--- config.mk ---
export PLATFORM = ihp-sg13g2
export DESIGN_NAME = mux_channel_sequencer
export DESIGN_NICKNAME = d
export VERILOG_FILES = /design/src/rtl/mux_channel_sequencer.sv
export SDC_FILE = /design/constraint.sdc
export NUM_CORES = 1
export LEC_CHECK = 0
export BUFFER_PORTS_ARGS = -buffer_cell sg13g2_buf_2
export CORE_AREA = 24 24 87 90
export CTS_CLUSTER_SIZE = 5
export DETAILED_ROUTE_END_ITERATION = 6
export DIE_AREA = 0 0 111 114
export PLACE_DENSITY_LB_ADDON = 0.08
export RECOVER_POWER = 25
export SLEW_MARGIN = 20
export SYNTH_ARGS = -nofsm -noshare
export SYNTH_HDL_FRONTEND = slang
export SYNTH_SLANG_ARGS = --single-unit
--- constraint.sdc ---
create_clock -name clk -period 1.9 [get_ports clk]
set_clock_uncertainty 0.2 [all_clocks]
set_input_delay 0.38 -clock clk [delete_from_list [all_inputs] [get_ports clk]]
set_output_delay 0.38 -clock clk [all_outputs]
set_load 0.05 [all_outputs]
--- src/rtl/mux_channel_sequencer.sv ---
// Round-robin sequencer in front of a 4:1 MUX: grants one requester, holds Sel/enable
// for SETTLE cycles, captures the MUX output and hands it out on a valid/ready port.
module mux_channel_sequencer #(
  parameter int WIDTH  = 4,
  parameter int SETTLE = 1
) (
  input  logic             clk,
  input  logic             rst_n,
  input  logic [3:0]       req,
  input  logic [WIDTH-1:0] mux_y,
  output logic [1:0]       Sel,
  output logic             enable,
  output logic [WIDTH-1:0] out_data,
  output logic [1:0]       out_chan,
  output logic             out_valid,
  input  logic             out_ready,
  output logic [3:0]       ack,
  output logic             busy
);

  if (SETTLE < 1 || SETTLE > 15) begin : g_bad_settle
    $error("mux_channel_sequencer: SETTLE must be in 1..15");
  end

  typedef enum logic [1:0] {S_IDLE, S_SETTLE, S_HOLD} state_e;

  state_e           state_q;
  logic [1:0]       rr_ptr_q;
  logic [3:0]       cnt_q;
  logic [1:0]       sel_q;
  logic             enable_q;
  logic [WIDTH-1:0] out_data_q;
  logic [1:0]       out_chan_q;
  logic             out_valid_q;
  logic [3:0]       ack_q;
  logic             busy_q;
  logic [1:0]       grant_d;

  // First set request bit at or after the round-robin pointer, wrapping mod 4.
  function automatic logic [1:0] rr_pick(input logic [3:0] r, input logic [1:0] ptr);
    logic [1:0] idx;
    rr_pick = ptr;
    for (int k = 3; k >= 0; k--) begin
      idx = ptr + 2'(k);
      if (r[idx]) rr_pick = idx;
    end
  endfunction

  assign grant_d = rr_pick(req, rr_ptr_q);

  always_ff @(posedge clk or negedge rst_n) begin
    // NOTE: every register, including the output word, is cleared so a reset mid-transaction
    // drops it cleanly; non-blocking assignments keep all state updates edge-consistent.
    if (!rst_n) begin
      state_q     <= S_IDLE;
      rr_ptr_q    <= '0;
      cnt_q       <= '0;
      sel_q       <= '0;
      enable_q    <= 1'b0;
      out_data_q  <= '0;
      out_chan_q  <= '0;
      out_valid_q <= 1'b0;
      ack_q       <= '0;
      busy_q      <= 1'b0;
    end else begin
      ack_q <= '0;
      case (state_q)
        S_IDLE: begin
          if (|req) begin
            sel_q    <= grant_d;
            enable_q <= 1'b1;
            cnt_q    <= 4'(SETTLE - 1);
            busy_q   <= 1'b1;
            state_q  <= S_SETTLE;
          end
        end
        S_SETTLE: begin
          if (cnt_q == '0) begin
            out_data_q  <= mux_y;
            out_chan_q  <= sel_q;
            out_valid_q <= 1'b1;
            enable_q    <= 1'b0;
            state_q     <= S_HOLD;
          end else begin
            cnt_q <= cnt_q - 4'd1;
          end
        end
        S_HOLD: begin
          if (out_ready) begin
            out_valid_q <= 1'b0;
            ack_q       <= 4'b0001 << out_chan_q;
            rr_ptr_q    <= out_chan_q + 2'd1;
            busy_q      <= 1'b0;
            state_q     <= S_IDLE;
          end
        end
        default: state_q <= S_IDLE;
      endcase
    end
  end

  assign Sel       = sel_q;
  assign enable    = enable_q;
  assign out_data  = out_data_q;
  assign out_chan  = out_chan_q;
  assign out_valid = out_valid_q;
  assign ack       = ack_q;
  assign busy      = busy_q;

endmodule
==> reports/qor.txt, run 1 <==
via density per instance - 6.359
Leakage - 114.8 nW
FILL cells - 206
clock latency on the worst-skew pair - 200 ps
mux contribution to synthesized area - 6.903%
Hold Path Class - reg -> reg
complex-gate fraction of the synthesized area - 9.663%
worst relative slew slack - 87.93%
1st-pass router iterations - 4
required time worst endpoint - 1780 ps
chip height - 114 µm
ys flop type - dfrbpq_1
fin area - 0.002145 mm²
delay-heaviest family, CP - simple AND/OR/NAND/NOR gates
max-fanout violation count - 0
first-pass GRT wire length - 5220 µm
buffer and inverter count on the worst path - 1
post-CTS setup buffers - 0
deepest clock path buffer count - 2
clock-pin slew on the worst setup and hold paths - 70 ps
Synth area leaders - dfrbpq_1 (61%), mux2_1 (6.9%), o21ai_1 (5.9%)
share of the synthesized area in the top cell type - 61.24%
Post-DP HPWL - 2455 µm
post-layout net count - 140
overall routing resource usage - 3.846%
drt drc - 0
H-tree depth - 2
syn_area_per_cell - 19.78 µm²
via count - 814
placed cells - 122
outcome - finished clean
Tmin final - 1298 ps
MaxCap Viol Count - 0
Syn-to-layout area delta - 16.57%
Routed WL per cell - 24.98 µm
synthesized net count - 104
Synth warnings - 1
pwr dens - 780.7 mW/mm²
Final Hold Vio Count - 0
root buffer cell - buf_2
CP Data Arrival Time - 1180 ps
Net Sw Frac - 32.19%
Critical Path Start Type - flip-flop
post-route ant nets - 0
vias in the first global route - 837
Setup crit end kind - flip-flop
Placed Instance Area - 0.002096 mm²
Final period util - 68.32%
post-synthesis xor/xnor area fraction - 0.7890%
Die W - 111 µm
Max IR drop VDD - 0.002460 V
largest family of logic cells by synthesized area - simple AND/OR/NAND/NOR gates
most common cell after layout, fill and taps aside - buf_2
antenna cells - 0
DRC marker count from the first detailed-route iteration - 53
synth unique cells - 23
Top Ports - 26
Core Util, Final - 56.39%
total die area - 0.01265 mm²
Clk pwr share - 9.1%
CTS tree - built
maximum clock rate - 770.3 MHz
pin count of the biggest net entering global routing - 9
logic gate share of total power - 33.8%
highest-delay cell along the critical path - dfrbpq_1
# Taps - 0
final wirelength - 3197 µm
Seq/Total Area, Yosys - 61.24%
most frequent cells in the layout - buf_2 (29), dfrbpq_1 (23), o21ai_1 (12)
simple-gate portion of the synthesized area - 19.23%
Placer Congestion - 0.5274
fin. max-slew vios - 0
hold_buf cts - 0
count of state elements after synthesis - 23
layout cell share with drive strength beyond 1 - 25.78%
CTS Sinks - 23
Resized cells post-CTS - 0
Fin Setup TNS - 0 ps
Final setup viols - 0
Crit Path Class - reg -> reg
Net Switching - 0.0005390 W
Core Area - 0.003803 mm²
row cnt - 16
Num CTS Buffers - 5
Synth area leader - dfrbpq_1
# port buffers - 25
crit-path max cell delay - 240 ps
GRT Residual Overflow - 0
Flop pwr share - 57.0%
starting density of the core - 48.38%
worst slew pin tran - 302.7 ps
Synth Instances - 93
RSZ-0062 raised after global routing - no
critical-path cell list - nand2b_2, nor3_2, nand2_2, buf_1, mux2_1
Cell Int Power - 0.001135 W
final non-filler cell total - 128
antenna violations before repair - 0
mapped cell area - 0.001840 mm²
worst-path fanout max - 8
worst reg2reg max path, stage by stage (launching register included):
cell	delay, ps
dfrbpq_1	240
nand2b_2	180
nor3_2	130
nand2_2	80
buf_1	180
mux2_1	180
registers in the layout, indices dropped and copies added, names as in the netlist:
| register | count |
|---|---|
| out_data | 4 |
| state_q | 2 |
| cnt_q | 4 |
| out_valid | 1 |
| Sel | 2 |
| busy | 1 |
| rr_ptr_q | 2 |
| ack | 4 |
| out_chan | 2 |
| enable | 1 |
cells by family after synthesis:
kind of cell              count (synthesis)
DFF                                      23
AOI/OAI and AO/OA                        18
xor gates and xnor gates                  1
and+or+nand+nor                          37
buffers and inverters                     7
muxes                                     7
power by group through the flow:
stage,Clock [W],Sequential (W),Combinational [W]
after floorplan,0,0.00114,0.000227
after global placement,0,0.000962,0.000569
after detailed placement,0,0.000966,0.000573
after CTS,0.000154,0.000954,0.000575
after global routing,0.000174,0.000974,0.000613
final,0.000153,0.000955,0.000566
through the flow:
step / setup WS (ps) / total power (W) / hold WS [ps]
finish: 601.8 / 0.001674 / 98.72
CTS: 596.4 / 0.001683 / 102.4
floorplan: 755.2 / 0.001363 / 87.36
global placement: 603.8 / 0.001531 / 74.05
global route: 514.1 / 0.001761 / 105.0
detailed placement: 562.5 / 0.001540 / 85.21
worst paths after layout:
path | start | endpoint | slack (ps) | cells after the start
max reg2reg | state_q[1] | out_data[2] | 600 | 5
min reg2reg | out_valid | out_valid | 100 | 2
max in group asynchronous | rst_n | ack[3] | 950 | 2
min in group asynchronous | rst_n | state_q[1] | 250 | 1
max | state_q[1] | out_data[2] | 600 | 5
min | out_valid | out_valid | 100 | 2
layout make-up:
cell class	instances	area (µm²)	share of cell area (%)
repair buffers	30	261.3	12.18
flip-flops and latches	23	1127	52.54
multi-input cells	63	673.1	31.39
clock buffers	5	45.36	2.115
clock inverters	1	5.443	0.2538
inverters	6	32.66	1.523
per-layer routing:
metal / track usage, % / share of wire (%) / wire (µm) / vias to the layer above
Metal3: 7.190 / 53 / 1703 / 25
Metal2: 8.292 / 44 / 1409 / 370
Metal4: 0 / 2.4 / 78 / 4
Metal1: - / - / - / 415
Metal5: 0 / 0.16 / 5 / -
synthesized netlist by cell type (2+ instances only):
master / instances
nor4_1: 3
nand2b_1: 5
dfrbpq_1: 23
mux2_1: 7
nand3_1: 5
a21oi_1: 2
inv_1: 6
o21ai_1: 12
nor3_1: 8
nand2_1: 5
a21o_1: 2
nor2b_1: 4
Power figures use the tool's default switching activity.
==> run 2, diff against run 1 <==
==> constraint.sdc (replaced) <==
create_clock -name clk -period 1.2 [get_ports clk]
set_clock_uncertainty 0.2 [all_clocks]
set_input_delay 0.24 -clock clk [delete_from_list [all_inputs] [get_ports clk]]
set_output_delay 0.24 -clock clk [all_outputs]
set_load 0.05 [all_outputs]
==> reports/qor.txt, run 2 (synthesis gave the netlist of run 1 again) <==
root buffer cell - buf_2
Core Area - 0.003803 mm² (unchanged)
starting density of the core - 48.38% (unchanged)
Hold Path Class - in -> reg
Final setup viols - 0 (unchanged)
delay-heaviest family, CP - simple AND/OR/NAND/NOR gates
DRC marker count from the first detailed-route iteration - 56 (+5.7%)
# port buffers - 25 (unchanged)
overall routing resource usage - 3.722% (-0.12 points)
Syn-to-layout area delta - 19.03%
highest-delay cell along the critical path - dfrbpq_1
vias in the first global route - 832 (-0.60%)
antenna cells - 0 (unchanged)
RSZ-0062 raised after global routing - no
Num CTS Buffers - 5 (unchanged)
crit-path max cell delay - 210 ps (-30 ps)
maximum clock rate - 909.8 MHz (+18%)
post-route ant nets - 0 (unchanged)
buffer and inverter count on the worst path - 1 (unchanged)
CP Data Arrival Time - 970 ps (-210 ps)
pwr dens - 1222 mW/mm² (+57%)
clock-pin slew on the worst setup and hold paths - 70 ps (about the same)
worst relative slew slack - 89.92% (+2.0 points)
worst slew pin tran - 252.8 ps (-49.92 ps)
Final Hold Vio Count - 0 (unchanged)
Routed WL per cell - 23.60 µm (-5.5%)
post-CTS setup buffers - 0 (unchanged)
row cnt - 16 (unchanged)
GRT Residual Overflow - 0 (unchanged)
pin count of the biggest net entering global routing - 9 (unchanged)
placed cells - 125 (+2.5%)
via count - 787 (-3.3%)
antenna violations before repair - 0 (unchanged)
Post-DP HPWL - 2487 µm (+1.3%)
layout cell share with drive strength beyond 1 - 25.76% (about the same)
# Taps - 0 (unchanged)
total die area - 0.01265 mm² (unchanged)
Top Ports - 26 (unchanged)
via density per instance - 5.962 (-6.2%)
most frequent cells in the layout - buf_2 (29), dfrbpq_1 (23), o21ai_1 (12)
outcome - finished clean
worst-path fanout max - 8 (unchanged)
register area - 0.001127 mm² (unchanged)
MaxCap Viol Count - 0 (unchanged)
CTS Sinks - 23 (unchanged)
most common cell after layout, fill and taps aside - buf_2
Leakage - 112.6 nW (-1.9%)
final wirelength - 3115 µm (-2.6%)
clock latency on the worst-skew pair - 200 ps (about the same)
first-pass GRT wire length - 4968 µm (-4.8%)
Critical Path Start Type - flip-flop
H-tree depth - 2 (unchanged)
Crit Path Class - reg -> reg
fin. max-slew vios - 0 (unchanged)
FILL cells - 205 (-0.49%)
Die W - 111 µm (unchanged)
final non-filler cell total - 132 (+3.1%)
max-fanout violation count - 0 (unchanged)
Tmin final - 1099 ps (-199.0 ps)
Placer Congestion - 0.5308 (+0.64%)
deepest clock path buffer count - 2 (unchanged)
post-layout net count - 144 (+2.9%)
area taken by multi-input logic gates - 673.1 µm² (unchanged)
CTS tree - built
Final period util - 91.60% (+23 points)
Setup crit end kind - flip-flop
Max IR drop VDD - 0.004459 V (+81%)
Fin Setup TNS - 0 ps (unchanged)
chip height - 114 µm (unchanged)
1st-pass router iterations - 4 (unchanged)
critical-path cell list - nand2b_2, nor3_2, nand2_2, buf_4, mux2_1
drt drc - 0 (unchanged)
Core Util, Final - 57.59% (+1.2 points)
Resized cells post-CTS - 0 (unchanged)
required time worst endpoint - 1080 ps (-700 ps)
run 2: routing by layer:
layer	part of all wire [%]	wire, µm	GRT usage (%)
Metal2	48	1510	8.484
Metal3	51	1592	6.621
Metal4	0.42	13	0
Metal5	0	0	0
run 2: final cells by class:
class	count	area share (%)
clock inverter	1	0.2486
clock buffer	5	2.071
sequential	23	51.45
timing repair buffer	34	14.00
multi-input combinational	63	30.74
inverter	6	1.491
run 2: path summary, 6_finish.rpt:
check / from / to / slack, ps / cells past startpoint
worst min-delay path: mux_y[3] / out_data[3] / 40 / 2
worst max register to register: state_q[1] / out_data[0] / 100 / 5
max in group asynchronous: rst_n / ack[2] / 410 / 2
worst min register to register: out_valid / out_valid / 110 / 2
min in group asynchronous: rst_n / cnt_q[2] / 100 / 1
worst max-delay path: state_q[1] / out_data[0] / 100 / 5
run 2: stage by stage:
stage / hold WS, ps / instance area (µm²) / total power [W] / worst slack (ps)
after floorplan: 87.36 / 1840 / 0.002159 / 118.0
after global placement: 74.52 / 2125 / 0.002454 / 55.96
after detailed placement: 95.79 / 2125 / 0.002463 / 56.80
after CTS: 36.24 / 2192 / 0.002696 / 96.03
after global routing: 16.60 / 2190 / 0.002817 / 20.35
final: 39.53 / 2190 / 0.002677 / 100.8
run 2: power by group:
part / total, W / switching (W) / internal, W
combinational: 0.000934 / 0.000567 / 0.000367
clock: 0.000242 / 0.000156 / 0.0000860
sequential: 0.00150 / 0.000129 / 0.00137
total: 0.00268 / 0.000852 / 0.00182
run 2: timing repair:
action / in CTS / in global routing
setup endpoints to repair: 0 / 0
endpoints found under the hold margin: 1 / 0
hold buffers: 1 / 0
==> run 3, diff against run 2 <==
--- a/config.mk
+++ b/config.mk
@@ -5,6 +5,7 @@
 export SDC_FILE = /design/constraint.sdc
 export NUM_CORES = 1
 export LEC_CHECK = 0
+export ABC_AREA = 1
 export BUFFER_PORTS_ARGS = -buffer_cell sg13g2_buf_2
 export CORE_AREA = 24 24 87 90
 export CTS_CLUSTER_SIZE = 5
==> reports/qor.txt, run 3 <==
via density per instance - 5.588 (-6.3%)
synthesized net count - 136 (+31%)
Tmin final - 1158 ps (+58.91 ps)
most common cell in the synthesized netlist - nand2_1
max-fanout violation count - 0 (unchanged)
ys flop type - dfrbpq_1
antenna violations before repair - 0 (unchanged)
worst slew pin tran - 216.6 ps (-36.24 ps)
final worst slack - 41.94 ps (-58.91 ps)
Seq/Total Area, Yosys - 55.90% (-5.3 points)
share of the synthesized area in the top cell type - 55.90% (-5.3 points)
Final Hold Vio Count - 0 (unchanged)
dpl ws - 13.52 ps (-43.29 ps)
1st-pass router iterations - 4 (unchanged)
deepest clock path buffer count - 2 (unchanged)
worst reg2reg path depth - 11 (+6)
Top Ports - 26 (unchanged)
Flop pwr share - 49.2% (-6.8 points)
required time worst endpoint - 1090 ps (about the same)
root buffer cell - buf_2
count of state elements after synthesis - 23 (unchanged)
syn_area_per_cell - 16.13 µm² (-18%)
most frequent cells in the layout - buf_2 (29), nand2_1 (20), dfrbpq_1 (19)
RR Endpoint - Sel[0]
hold_buf cts - 0 (-1)
CTS Sinks - 23 (unchanged)
clock-pin slew on the worst setup and hold paths - 70 ps (about the same)
reg-to-reg slack, setup - 40 ps (-60 ps)
first-pass GRT wire length - 5954 µm (+20%)
synth unique cells - 20 (-13%)
row cnt - 16 (unchanged)
pin count of the biggest net entering global routing - 9 (unchanged)
Fin Hold WS - 32.60 ps (-6.934 ps)
post-route ant nets - 0 (unchanged)
maximum clock rate - 863.5 MHz (-5.1%)
overall routing resource usage - 4.388% (+0.67 points)
Setup crit end kind - flip-flop
Routed WL per cell - 22.99 µm (-2.6%)
Max IR drop VDD - 0.01463 V (+230%)
pwr dens - 1309 mW/mm² (+7.1%)
worst-path fanout max - 8 (unchanged)
post-CTS setup buffers - 0 (unchanged)
vias in the first global route - 968 (+16%)
most common cell after layout, fill and taps aside - buf_2
Commonest cells post-synth - nand2_1 (29), dfrbpq_1 (23), inv_1 (17)
Final setup viols - 0 (unchanged)
Num CTS Buffers - 5 (unchanged)
Syn-to-layout area delta - 21.33%
Critical Path Start Type - flip-flop
crit path to - Sel[0]
# port buffers - 25 (unchanged)
final wirelength - 3794 µm (+22%)
chip height - 114 µm (unchanged)
outcome - finished clean
Leakage - 98.85 nW (-12%)
fin. max-slew vios - 0 (unchanged)
Net Sw Frac - 35.83% (+4.0 points)
starting density of the core - 53.01% (+4.6 points)
overall power - 0.003202 W (+20%)
CTS tree - built
Hold Path Class - in -> reg
Clk pwr share - 7.4% (-1.7 points)
H-tree depth - 2 (unchanged)
worst relative slew slack - 91.36% (+1.4 points)
GRT Residual Overflow - 0 (unchanged)
origin of the worst setup path - rr_ptr_q[0]
layout cell share with drive strength beyond 1 - 36.97% (+11 points)
CP Data Arrival Time - 1040 ps (+70 ps)
drt drc - 0 (unchanged)
r2r startpoint - rr_ptr_q[0]
Net Switching - 0.001147 W (+35%)
Cell Int Power - 0.002054 W (+13%)
Crit Path Class - reg -> reg
Final period util - 96.51% (+4.9 points)
logic gate share of total power - 43.4% (+8.5 points)
Core Area - 0.003803 mm² (unchanged)
MaxCap Viol Count - 0 (unchanged)
Core Util, Final - 64.31% (+6.7 points)
# Taps - 0 (unchanged)
antenna cells - 0 (unchanged)
Post-DP HPWL - 2991 µm (+20%)
Fin Setup TNS - 0 ps (unchanged)
Synth Instances - 125 (+34%)
RSZ-0062 raised after global routing - yes
mapped cell area - 0.002016 mm² (+9.6%)
post-layout net count - 177 (+23%)
Die W - 111 µm (unchanged)
Placer Congestion - 0.4940 (-6.9%)
total die area - 0.01265 mm² (unchanged)
via count - 922 (+17%)
DRC marker count from the first detailed-route iteration - 82 (+46%)
Synth area leaders - dfrbpq_1 (56%), nand2_1 (10%), inv_1 (4.6%)
clock latency on the worst-skew pair - 200 ps (about the same)
Synth warnings - 1 (unchanged)
Synth area leader - dfrbpq_1
run 3: layer usage:
| metal | wire [µm] | track usage, % |
|---|---|---|
| Metal5 | 0 | 0 |
| Metal4 | 63 | 0 |
| Metal3 | 1592 | 7.076 |
| Metal2 | 2139 | 10.99 |
run 3: worst min path at each step:
stage / cells past startpoint / end / start / slack (ps)
CTS: 2 / out_data[3] / mux_y[3] / 20
global route: 2 / out_data[3] / mux_y[3] / 7
floorplan: 2 / cnt_q[3] / cnt_q[3] / 60
global placement: 2 / cnt_q[3] / cnt_q[3] / 70
detailed placement: 2 / cnt_q[3] / cnt_q[3] / 80
finish: 2 / out_data[3] / mux_y[3] / 30
run 3: cells by family (layout without fill, tap and decap cells):
| family | Yosys count | in the layout | synth area share (%) |
|---|---|---|---|
| XOR/XNOR | 2 | 2 | 1.440 |
| flip-flops | 23 | 23 | 55.90 |
| buffers and inverters | 21 | 61 | 6.841 |
| AND/OR/NAND/NOR | 61 | 61 | 25.11 |
| multiplexers | 4 | 4 | 3.600 |
| AO/OA/AOI/OAI | 14 | 14 | 7.109 |
run 3: timing repair:
| item | in CTS | in global routing |
|---|---|---|
| resized for setup | 1 | 20 |
| pin swaps | 0 | 7 |
| setup endpoints to repair | 1 | 3 |
run 3: through the flow:
stage	instances	instance area, µm²
6_report	165	2446
5_1_grt	165	2446
4_1_cts	165	2380
3_5_place_dp	159	2328
3_3_place_gp	159	2328
2_1_floorplan	125	2016
run 3: power groups by stage:
stage | Combinational (W) | Clock, W | Sequential [W]
6_report | 0.00139 | 0.000236 | 0.00158
5_1_grt | 0.00152 | 0.000282 | 0.00160
4_1_cts | 0.00131 | 0.000248 | 0.00157
3_5_place_dp | 0.00130 | 0 | 0.00158
3_3_place_gp | 0.00127 | 0 | 0.00157
2_1_floorplan | 0.000653 | 0 | 0.00184
run 3: layout make-up:
cell class	count	area [µm²]
Clock buffer	5	45.36
Clock inverter	1	5.443
Fill cell	196	1357
Inverter	20	117.9
Multi-Input combinational cell	81	812.9
Sequential cell	23	1134
Timing Repair Buffer	35	330.2
run 3: critical path, cell delays in order, from the launching register on:
cell      delay [ps]
dfrbpq_2         230
buf_8            100
nand2_2           40
inv_2             30
nor2_2            40
nor2_2            90
nor2_2            60
nand2_2           40
nand2_2           50
nand2_2           30
nand3_1           80
nand2_1           50
